--- config.mk ---
export PLATFORM = asap7
export DESIGN_NAME = mem_access_ctrl
export DESIGN_NICKNAME = d
export VERILOG_FILES = /design/src/rtl/mem_access_ctrl_pkg.sv /design/src/rtl/mem_byte_align.sv /design/src/rtl/mem_access_ctrl.sv
export SDC_FILE = /design/constraint.sdc
export NUM_CORES = 1
export LEC_CHECK = 0
export ABC_CLOCK_PERIOD_IN_PS = 600
export BUFFER_PORTS_ARGS = -buffer_cell BUFx2_ASAP7_75t_R
export CORE_ASPECT_RATIO = 1.25
export CORE_MARGIN = 1
export CORE_UTILIZATION = 50
export CORNER = WC
export CTS_CLUSTER_DIAMETER = 20
export DETAILED_ROUTE_END_ITERATION = 10
export GPL_TIMING_DRIVEN = 1
export PLACE_DENSITY = 0.77
export SYNTH_ARGS = -nofsm -noshare
export SYNTH_HDL_FRONTEND = slang
export SYNTH_SLANG_ARGS = --single-unit
export TNS_END_PERCENT = 30
--- constraint.sdc ---
# times in ps, capacitances in fF
create_clock -name clk -period 600 [get_ports clk]
set_input_delay 120 -clock clk [delete_from_list [all_inputs] [get_ports clk]]
set_output_delay 120 -clock clk [all_outputs]
set_load 5 [all_outputs]
--- src/rtl/mem_access_ctrl_pkg.sv ---
// Shared types for the MEM-stage data-cache access controller: word type,
// access kinds, FSM states and the launch-time op decode.
package mem_access_ctrl_pkg;

    typedef logic [15:0] lc3b_word;

    typedef enum logic [2:0] {
        mem_none, mem_ldw, mem_ldb, mem_stw, mem_stb, mem_ldi, mem_sti
    } lc3b_mem_op;

    typedef enum logic [1:0] {
        ms_idle, ms_req1, ms_req2, ms_done
    } lc3b_mem_state;

    // Indirect ops override the plain read/write bits, so test them first.
    function automatic lc3b_mem_op decode_mem_op(input logic dcacheR, input logic dcacheW,
                                                 input logic ldb_op, input logic stb_op,
                                                 input logic ldi_op, input logic sti_op);
        if (sti_op)       return mem_sti;
        else if (ldi_op)  return mem_ldi;
        else if (stb_op)  return mem_stb;
        else if (ldb_op)  return mem_ldb;
        else if (dcacheW) return mem_stw;
        else if (dcacheR) return mem_ldw;
        else              return mem_none;
    endfunction

    // The first access of every op except plain stores is a read.
    function automatic logic first_is_read(input lc3b_mem_op op);
        return (op == mem_ldw) || (op == mem_ldb) || (op == mem_ldi) || (op == mem_sti);
    endfunction

endpackage

--- src/rtl/mem_byte_align.sv ---
// Byte-lane steering for data-cache accesses: byte enables and replicated store
// data for STB, lane select plus sign extension for LDB; word ops pass through.
module mem_byte_align
    import mem_access_ctrl_pkg::*;
(
    input  lc3b_mem_op  op,
    input  logic        addr_lsb,
    input  lc3b_word    wdata,
    input  lc3b_word    rdata,
    output logic [1:0]  byte_enable,
    output lc3b_word    wdata_aligned,
    output lc3b_word    rdata_aligned
);

    logic [7:0] rbyte;

    // NOTE: every output gets a default first so no path through the block can infer a latch.
    always_comb begin
        byte_enable   = 2'b11;
        wdata_aligned = wdata;
        rdata_aligned = rdata;
        rbyte         = addr_lsb ? rdata[15:8] : rdata[7:0];
        if (op == mem_stb) begin
            byte_enable   = addr_lsb ? 2'b10 : 2'b01;
            wdata_aligned = {wdata[7:0], wdata[7:0]};
        end
        if (op == mem_ldb)
            rdata_aligned = {{8{rbyte[7]}}, rbyte};
    end

endmodule

--- src/rtl/mem_access_ctrl.sv ---
// MEM-stage data-cache sequencer: launches single and indirect (two-access)
// operations, stalls the pipeline until complete and pulses done once.
module mem_access_ctrl
    import mem_access_ctrl_pkg::*;
(
    input  logic        clk,
    input  logic        reset,
    input  logic        valid_in,
    input  logic        dcache_enable,
    input  logic        dcacheR,
    input  logic        dcacheW,
    input  logic        ldb_op,
    input  logic        stb_op,
    input  logic        ldi_op,
    input  logic        sti_op,
    input  logic [15:0] addr_in,
    input  logic [15:0] wdata_in,
    input  logic        dmem_resp,
    input  logic [15:0] dmem_rdata,
    output logic        dmem_read,
    output logic        dmem_write,
    output logic [15:0] dmem_address,
    output logic [15:0] dmem_wdata,
    output logic [1:0]  dmem_byte_enable,
    output logic [15:0] rdata_out,
    output logic        stall,
    output logic        done
);

    lc3b_mem_state state, next_state;
    lc3b_mem_op    launch_op, op_q;
    lc3b_word      addr_q, wdata_q, rdata_q;
    lc3b_word      wdata_aligned, rdata_aligned;
    logic [1:0]    be_aligned;
    logic          launch, is_indirect, is_load;

    assign launch_op   = decode_mem_op(dcacheR, dcacheW, ldb_op, stb_op, ldi_op, sti_op);
    // Gated by reset so the combinational launch stall also drops while reset is held.
    assign launch      = (state == ms_idle) && valid_in && dcache_enable &&
                         (launch_op != mem_none) && !reset;
    assign is_indirect = (op_q == mem_ldi) || (op_q == mem_sti);
    assign is_load     = (op_q == mem_ldw) || (op_q == mem_ldb);

    mem_byte_align u_align (
        .op            (op_q),
        .addr_lsb      (addr_q[0]),
        .wdata         (wdata_q),
        .rdata         (dmem_rdata),
        .byte_enable   (be_aligned),
        .wdata_aligned (wdata_aligned),
        .rdata_aligned (rdata_aligned)
    );

    // NOTE: sequential state uses non-blocking assignments so every flop samples pre-edge values.
    always_ff @(posedge clk or posedge reset) begin
        if (reset) state <= ms_idle;
        else       state <= next_state;
    end

    // Once the pointer arrives, addr_q is reused to hold it for the second access.
    always_ff @(posedge clk or posedge reset) begin
        if (reset) begin
            op_q    <= mem_none;
            addr_q  <= '0;
            wdata_q <= '0;
            rdata_q <= '0;
        end else begin
            if (launch) begin
                op_q    <= launch_op;
                addr_q  <= addr_in;
                wdata_q <= wdata_in;
            end
            if (state == ms_req1 && dmem_resp) begin
                if (is_indirect)  addr_q  <= dmem_rdata;
                else if (is_load) rdata_q <= rdata_aligned;
            end
            if (state == ms_req2 && dmem_resp && op_q == mem_ldi)
                rdata_q <= rdata_aligned;
        end
    end

    always_comb begin
        next_state = state;
        unique case (state)
            ms_idle: if (launch)    next_state = ms_req1;
            ms_req1: if (dmem_resp) next_state = is_indirect ? ms_req2 : ms_done;
            ms_req2: if (dmem_resp) next_state = ms_done;
            ms_done:                next_state = ms_idle;
            default:                next_state = ms_idle;
        endcase
    end

    logic req_read, req_write;

    always_comb begin
        req_read         = 1'b0;
        req_write        = 1'b0;
        stall            = 1'b0;
        done             = 1'b0;
        dmem_address     = '0;
        dmem_wdata       = '0;
        dmem_byte_enable = 2'b00;
        unique case (state)
            ms_idle: stall = launch;
            ms_req1: begin
                stall     = 1'b1;
                req_read  = first_is_read(op_q);
                req_write = !first_is_read(op_q);
            end
            ms_req2: begin
                stall     = 1'b1;
                req_read  = (op_q == mem_ldi);
                req_write = (op_q == mem_sti);
            end
            ms_done: done = 1'b1;
            default: ;
        endcase
        if (req_read || req_write) begin
            dmem_address     = addr_q;
            dmem_byte_enable = be_aligned;
        end
        if (req_write) dmem_wdata = wdata_aligned;
    end

    assign dmem_read  = req_read;
    assign dmem_write = req_write;
    assign rdata_out  = rdata_q;

endmodule

==> results of run 1 <==
[logic make-up (layout without fill, tap and decap cells)]
family          Yosys count  count (layout)  synth area share
simple gates            141             141             0.253
buf+inv                  98             182             0.118
compound gates           93              95             0.245
flops                    53              53             0.377
xor+xnor                  2               2           0.00629
other cells               1              53          0.000821
[metal layers]
metal	part of all wire	up-vias	track usage
M7	0	-	0
M6	0	0	0
M5	0.052	0	0.0346
M4	0.12	74	0.0372
M3	0.50	290	0.196
M2	0.33	2205	0.214
M1	-	1530	-
[final cells by class]
class                      count  area (um2)
clock inverter                 3       0.262
timing repair buffer         131        9.72
inverter                      43        1.92
tie                           53        2.32
clock buffer                   5       0.510
sequential                    53        20.1
fill                         558        39.6
tap                           84        2.45
multi-input combinational    238        27.2
[registers in the layout, summed over array words and instances, names as in the netlist]
signal and flops:
addr_q 16, op_q 3, rdata_out 16, state 2
wdata_q 16
[final timing paths]
| path | start | end | slack [ps] | cells past startpoint |
|---|---|---|---|---|
| worst max-delay path | op_q[0]$_DFFE_PP0P_ | dmem_read | 7 | 5 |
| worst min-delay path | sti_op | op_q[0]$_DFFE_PP0P_ | 42 | 2 |
| worst max register to register | op_q[1]$_DFFE_PP0P_ | addr_q[1]$_DFF_PP0_ | 90 | 6 |
| worst min register to register | wdata_q[15]$_DFFE_PP0P_ | wdata_q[15]$_DFFE_PP0P_ | 107 | 2 |
| max in group asynchronous | reset | rdata_out[0]$_DFFE_PP0P_ | 444 | 2 |
| min in group asynchronous | reset | wdata_q[13]$_DFFE_PP0P_ | 87 | 2 |
[metrics by stage]
stage	area (um2)	utilization
2_1_floorplan	55.5	-
3_3_place_gp	62.7	0.602
4_1_cts	64.0	0.615
3_5_place_dp	62.7	0.602
5_1_grt	64.5	0.620
6_report	64.5	0.620
[cell usage in the layout, fill, tap and decap left out]
cell,count
BUFx2,123
AO21x1,4
OR4x1,16
AOI21x1,3
NAND2x1,28
OA31x2,9
INVx2,1
TIEHIx1,53
NOR2x1,22
INVx6,1
AO21x2,3
BUFx6f,1
OA211x2,26
XOR2x2,1
AND5x2,4
AND4x1,2
INVx1,41
OR2x2,16
OAI22x1,1
BUFx3,7
XNOR2x1,1
AND2x2,19
INVx3,3
AO211x2,16
OR3x1,25
OR5x1,8
OA21x2,33
AND3x1,1
DFFASRHQNx1,53
BUFx4,5
[power groups by stage]
stage	sequential [mW]	clock [mW]	combinational (mW)
finish	0.172	0.0412	0.402
global route	0.175	0.0443	0.418
CTS	0.172	0.0419	0.394
detailed placement	0.177	0	0.384
global placement	0.176	0	0.380
floorplan	0.170	0	0.337
[worst register-to-register path: stages (launching register included)]
cell         delay (ps)
DFFASRHQNx1         113
BUFx2                47
XNOR2x1              46
OR5x1                78
BUFx2                95
OR2x2                67
OA211x2              57
[synth_stat cells]
cell type	n	area (um2)
OR5x1	8	0.933
NOR2x1	22	1.92
TIEHIx1	1	0.0437
NAND2x1	28	2.45
OA31x2	9	1.97
DFFASRHQNx1	53	20.1
AO211x2	16	3.73
AND3x1	1	0.0875
AOI21x1	3	0.350
BUFx2	35	2.55
INVx1	43	1.88
AND5x2	3	0.875
BUFx6f	2	0.292
XNOR2x1	1	0.175
BUFx3	18	1.57
OR3x1	25	2.19
AND4x1	2	0.204
OR2x2	16	1.40
OA211x2	26	3.03
AO21x1	5	0.437
OA21x2	33	3.37
AND2x2	19	1.66
OR4x1	16	1.63
OAI22x1	1	0.146
XOR2x2	1	0.160
AND5x1	1	0.117
[what timing repair did]
| item | CTS | global route |
|---|---|---|
| pin swaps | 0 | 1 |
| setup buffers | 7 | 0 |
| gates cloned | 0 | 2 |
| resized for setup | 4 | 11 |
| setup endpoints to repair | 36 | 35 |
==> results.yml, run 1 <==
routing:
  wl_m4_um: 147
  drt_wl_total_um: 1240
  ant_nets: 0
  viasPerCell: 6.72
  m3_length_um: 613
  drt_iter0_markers: 82
  first_pass_iters: 4
  m2_length_um: 412
  wl_per_cell_um: 2.03
  drc_errors: 0
  num_vias: 4099
timing:
  drv_slew: 0
  fin_ws_ps: 6.91
  finalHoldViolCount: 0
  setup-tns-final_ps: 0
  timing.fmax_mhz: 1690
  relSlewSlack: 0.232
  hold_ws_ps: 42.3
  fin_skew_ps: 6.58
  setup_violations: 0
  min_period_ps: 593
  tightest_slew_ps: 246
  grt_setup_unrepaired: "yes"
  finalCritPeriodShare: 0.988
global_route:
  grt_max_degree: 54
  grt_pass1_wl_um: 1890
  grt_overflow: 0
  grt_pass1_vias: 3890
  grt_usage: 0.0980
power_and_ir_drop:
  p_switching_uw: 280
  power_uw: 615
  p_sw_frac: 0.454
  power_frac_comb: 0.653
  pwr-share-seq: 0.280
  p_clk_frac: 0.067
  p_int_uw: 335
  power_density_mw_per_mm2: 9540
  irDropWorstVdd_uv: 3230
  power_leakage_nw: 611
synth:
  ys_seq_elements: 53
  syn_avg_cell_area_um2: 0.137
  syn-instance-count: 388
  syn_area_um2: 53.3
  synth.yosys.seq_area_share: 0.377
  synthDistinctLibCells: 26
  synth.yosys.warnings: 1
placement:
  port_buffers: 112
  dpl.hpwl_um: 905
  placed_cells: 593
  gp_congestion: 0.573
  place_ws_ps: 53.9
die:
  coreArea_um2: 104
  io_pins: 113
  start_util: 0.512
  dieArea_um2: 152
  die_w_um: 11.2
  rows: 42
  dieHeight_um: 13.5
setup_path:
  crit_family: "buffers and inverters"
  path_max_fanout: 10
  path_cells: "BUFx3 -> INVx1 -> AND5x2 -> AO21x1 -> BUFx2"
  crit_slowest_cell: "DFFASRHQNx1"
  end_kind: "output port"
  crit_buf_inv: 3
  cp.required_ps: 480
  max_stage_delay_ps: 112
  crit_arrival_ps: 473
  critPathLaunchType: "flop"
  crit_type: "reg2out"
cts:
  cts_buffers: 5
  postCtsHoldBufs: 0
  cts_root_buffer: "BUFx4"
  cts_tree: "built"
  clockBufferDepth: 2
  insertion_delay_ps: 86
  clk_pin_slew_ps: 44
  clock-sinks: 53
  htreeDepth: 2
final_layout:
  area_growth_pct: 21.1
  final_cells: 610
  antenna_cells: 0
  drive_gt1_frac: 0.510
  nNetsFinal: 584
flow_run:
  drv_cap: 0
run_status:
  status: "complete, no violations"
min_path:
  worstHoldPathType: "in2reg"
Power figures use the tool's default switching activity.
==> inputs of run 2 (changes only) <==
Settings changed: BUFFER_PORTS_ARGS -buffer_cell BUFx2_ASAP7_75t_R to -buffer_cell BUFx3_ASAP7_75t_R.
==> results.yml, run 2 (same netlist as run 1, synthesis figures left out) <==
global_route:
  grt_usage: 0.0969
  grt_max_degree: 54
  grt_pass1_wl_um: 1890
  grt_overflow: 0
  grt_pass1_vias: 3881
timing:
  min_period_ps: 592
  finalHoldViolCount: 0
  timing.fmax_mhz: 1690
  fin_skew_ps: 6.23
  drv_slew: 0
  relSlewSlack: 0.277
  setup_violations: 0
  tightest_slew_ps: 231
  setup-tns-final_ps: 0
  grt_setup_unrepaired: "yes"
  finalCritPeriodShare: 0.986
routing:
  drt_wl_total_um: 1210
  wl_per_cell_um: 1.99
  drc_errors: 0
  drt_iter0_markers: 67
  num_vias: 4086
  ant_nets: 0
  viasPerCell: 6.72
  first_pass_iters: 4
final_layout:
  final_cells: 608
  final_cell_mix: "112 x BUFx3, 53 x DFFASRHQNx1, 53 x TIEHIx1"
  n_fill_cell: 559
  antenna_cells: 0
  layout_commonest_cell: "BUFx3"
  area_growth_pct: 23.9
  drive_gt1_frac: 0.506
  utilization: 0.634
  nNetsFinal: 582
flow_run:
  drv_cap: 0
power_and_ir_drop:
  p_clk_frac: 0.065
  p_switching_uw: 277
  pwr-share-seq: 0.270
  power_frac_comb: 0.665
  power_leakage_nw: 681
  p_int_uw: 357
  power_density_mw_per_mm2: 9610
  p_sw_frac: 0.437
  irDropWorstVdd_uv: 3600
setup_path:
  crit_arrival_ps: 472
  max_stage_delay_ps: 119
  crit_type: "reg2out"
  cp.required_ps: 480
  path_max_fanout: 17
  crit_slowest_cell: "DFFASRHQNx1"
  critPathLaunchType: "flop"
  crit_family: "compound AO/OA/AOI/OAI gates"
  path_cells: "BUFx2 -> AND5x1 -> AO21x2 -> OA211x2 -> BUFx3"
  crit_buf_inv: 2
  end_kind: "output port"
die:
  rows: 42
  start_util: 0.512
  coreArea_um2: 104
  dieHeight_um: 13.5
  die_w_um: 11.2
  io_pins: 113
  dieArea_um2: 152
cts:
  insertion_delay_ps: 86
  cts_tree: "built"
  clockBufferDepth: 2
  htreeDepth: 2
  cts_buffers: 5
  clock-sinks: 53
  clk_pin_slew_ps: 45
  cts_root_buffer: "BUFx4"
placement:
  placed_cells: 593
  port_buffers: 112
  gp_congestion: 0.572
  dpl.hpwl_um: 912
min_path:
  worstHoldPathType: "in2reg"
run_status:
  status: "complete, no violations"
## run 2: path summary, 6_finish.rpt
check	startpoint	to	slack, ps	depth (start not counted)
min in group asynchronous	reset	wdata_q[11]$_DFFE_PP0P_	85	2
worst max-delay path	op_q[0]$_DFFE_PP0P_	dmem_wdata[10]	8	5
worst min-delay path	sti_op	op_q[0]$_DFFE_PP0P_	39	2
worst min register to register	wdata_q[12]$_DFFE_PP0P_	wdata_q[12]$_DFFE_PP0P_	106	2
max in group asynchronous	reset	rdata_out[5]$_DFFE_PP0P_	458	2
worst max register to register	op_q[0]$_DFFE_PP0P_	rdata_out[14]$_DFFE_PP0P_	62	5
## run 2: layout make-up
| cell class | count | area, um2 | share of cell area |
|---|---|---|---|
| clock buffer | 6 | 0.583 | 0.00883 |
| multi-input combinational | 236 | 26.9 | 0.407 |
| inverter | 43 | 1.92 | 0.0292 |
| timing repair buffer | 131 | 11.6 | 0.176 |
| tap | 84 | 2.45 | 0.0371 |
| clock inverter | 2 | 0.175 | 0.00265 |
| tie | 53 | 2.32 | 0.0351 |
| sequential | 53 | 20.1 | 0.304 |
## run 2: what timing repair did
action | CTS | global route
setup endpoints to repair | 34 | 35
resized for setup | 4 | 13
pin swaps | 0 | 7
setup buffers | 6 | 1
hold buffers | 0 | 0
## run 2: power groups by stage
stage | combinational [mW] | sequential [mW] | clock [mW]
5_1_grt | 0.437 | 0.174 | 0.0437
3_3_place_gp | 0.403 | 0.175 | 0
2_1_floorplan | 0.337 | 0.170 | 0
6_report | 0.422 | 0.171 | 0.0410
3_5_place_dp | 0.407 | 0.176 | 0
4_1_cts | 0.416 | 0.171 | 0.0414
## run 2: metal layers
metal	wire length (um)	up-vias	share of wire	GRT usage
M7	0	-	0	0
M6	0	0	0	0
M5	64	0	0.053	0.0359
M4	128	75	0.11	0.0339
M3	595	271	0.49	0.198
M2	420	2218	0.35	0.207
M1	-	1522	-	-
## run 2: per-stage QoR
| stage | instance area [um2] | total power, mW | setup WS, ps | hold WS (ps) |
|---|---|---|---|---|
| floorplan | 55.5 | 0.507 | 53.3 | 102 |
| global placement | 64.3 | 0.579 | 75.5 | 107 |
| detailed placement | 64.3 | 0.584 | 66.7 | 106 |
| CTS | 65.6 | 0.629 | 3.32 | 36.8 |
| global route | 66.0 | 0.655 | -5.68 | 34.9 |
| finish | 66.0 | 0.634 | 8.35 | 38.5 |
==> inputs of run 3 (changes only) <==
--- a/config.mk
+++ b/config.mk
@@ -8,5 +8,5 @@
 export ABC_CLOCK_PERIOD_IN_PS = 600
 export BUFFER_PORTS_ARGS = -buffer_cell BUFx3_ASAP7_75t_R
-export CORE_ASPECT_RATIO = 1.25
+export CORE_ASPECT_RATIO = 0.5
 export CORE_MARGIN = 1
 export CORE_UTILIZATION = 50
==> constraint.sdc (replaced) <==
# times in ps, capacitances in fF
create_clock -name clk -period 600 [get_ports clk]
set_input_delay 120 -clock clk [delete_from_list [all_inputs] [get_ports clk]]
set_output_delay 120 -clock clk [all_outputs]
set_load 10 [all_outputs]
==> results.yml, run 3 (same netlist as run 1, synthesis figures left out) <==
run_status:
  status: "complete, no violations"
routing:
  num_vias: 4192
  first_pass_iters: 4
  drt_iter0_markers: 140
  drt_wl_total_um: 1220
  drc_errors: 0
  viasPerCell: 7.25
  wl_per_cell_um: 2.12
  ant_nets: 0
setup_path:
  path_max_fanout: 18
  ff2ff_path_depth: 7
  critPathLaunchType: "flop"
  path_cells: "XOR2x2 -> AND4x1 -> NOR2x1 -> BUFx6f -> AOI21x1 -> BUFx6f"
  r2r-end: "rdata_out[7]$_DFFE_PP0P_"
  crit_type: "reg2out"
  crit_slowest_cell: "DFFASRHQNx1"
  max_stage_delay_ps: 116
  r2r_start: "op_q[0]$_DFFE_PP0P_"
  ff2ff_setup_slack_ps: 103
  crit_path_frequent_cell: "BUFx6f"
  crit_arrival_ps: 470
  end_kind: "output port"
  cp.required_ps: 480
die:
  io_pins: 113
  coreArea_um2: 102
  rows: 26
  start_util: 0.522
  dieArea_um2: 154
  dieHeight_um: 9.30
  die_w_um: 16.6
placement:
  gp_congestion: 0.569
  placed_cells: 563
  port_buffers: 112
  dpl.hpwl_um: 900
power_and_ir_drop:
  power_leakage_nw: 701
  irDropWorstVdd_uv: 3140
  power_uw: 756
  power_density_mw_per_mm2: 11400
cts:
  cts_buffers: 5
  clockBufferDepth: 2
  clock-sinks: 53
  clk_pin_slew_ps: 42
  htreeDepth: 2
  cts_root_buffer: "BUFx4"
  insertion_delay_ps: 85
  cts_tree: "built"
  postCtsHoldBufs: 0
timing:
  drv_slew: 0
  tightest_slew_ps: 244
  setup_violations: 0
  hold_ws_ps: 39.6
  finalHoldViolCount: 0
  grt_setup_unrepaired: "yes"
  min_period_ps: 590
  fin_skew_ps: 5.15
  relSlewSlack: 0.236
  timing.fmax_mhz: 1700
  finalCritPeriodShare: 0.983
final_layout:
  area_growth_pct: 23.9
  final_cell_mix: "95 x BUFx3, 53 x DFFASRHQNx1, 53 x TIEHIx1"
  final_cells: 578
  antenna_cells: 0
  nNetsFinal: 584
  drive_gt1_frac: 0.508
  layout_commonest_cell: "BUFx3"
min_path:
  worstHoldPathType: "in2reg"
  holdPathStages: 2
  hold_path_startpoint: "sti_op"
  whs_endpoint: "op_q[0]$_DFFE_PP0P_"
global_route:
  grt_usage: 0.0953
  grt_pass1_wl_um: 1890
  grt_overflow: 0
  grt_pass1_vias: 3890
  grt_max_degree: 37
flow_run:
  drv_cap: 0
run 3: routing by layer:
metal / routed length, um / GRT usage / up-vias
M1: - / - / 1531
M2: 455 / 0.215 / 2272
M3: 549 / 0.171 / 319
M4: 151 / 0.0427 / 70
M5: 68 / 0.0404 / 0
M6: 0 / 0 / 0
M7: 0 / 0 / -
run 3: worst max-delay path, delay by kind of cell, from the launching register on:
kind | cells | cell delay (ps)
buf+inv | 2 | 90
simple gates | 2 | 73
compound gates | 1 | 31
flops | 1 | 116
xor+xnor | 1 | 71
run 3: what timing repair did:
action	CTS	global route
setup buffers	5	0
gates cloned	0	2
resized for setup	10	23
endpoints found under the setup margin	35	21
hold endpoints to repair	0	0
run 3: power by group:
part	internal [mW]	switching [mW]	total (mW)
clock network	0.0260	0.0253	0.0513
logic	0.202	0.329	0.532
registers	0.147	0.0257	0.172
total	0.374	0.380	0.756
run 3: stage by stage:
step | setup WS, ps | TNS [ps] | util | cell area (um2)
final | 10.4 | 0 | 0.647 | 66.0
after global routing | -4.63 | -6.96 | 0.647 | 66.0
after CTS | 1.23 | 0 | 0.640 | 65.2
after detailed placement | 64.4 | 0 | 0.623 | 63.6
after global placement | 67.2 | 0 | 0.623 | 63.6
after floorplan | 21.5 | 0 | - | 55.5
run 3: final cells by class:
class / count / area [um2]
repair buffers: 131 / 12.0
well taps: 52 / 1.52
flip-flops and latches: 53 / 20.1
tie cells: 53 / 2.32
fillers: 577 / 36.0
multi-input cells: 238 / 27.1
inverters: 43 / 1.91
clock buffers: 8 / 1.06
run 3: worst max path at each step:
stage | start | end
2_1_floorplan | op_q[2]$_DFFE_PP0P_ | dmem_byte_enable[0]
3_3_place_gp | op_q[0]$_DFFE_PP0P_ | dmem_byte_enable[0]
3_5_place_dp | op_q[0]$_DFFE_PP0P_ | dmem_byte_enable[0]
4_1_cts | op_q[0]$_DFFE_PP0P_ | dmem_wdata[8]
5_1_grt | op_q[0]$_DFFE_PP0P_ | dmem_byte_enable[1]
6_report | op_q[0]$_DFFE_PP0P_ | dmem_byte_enable[1]
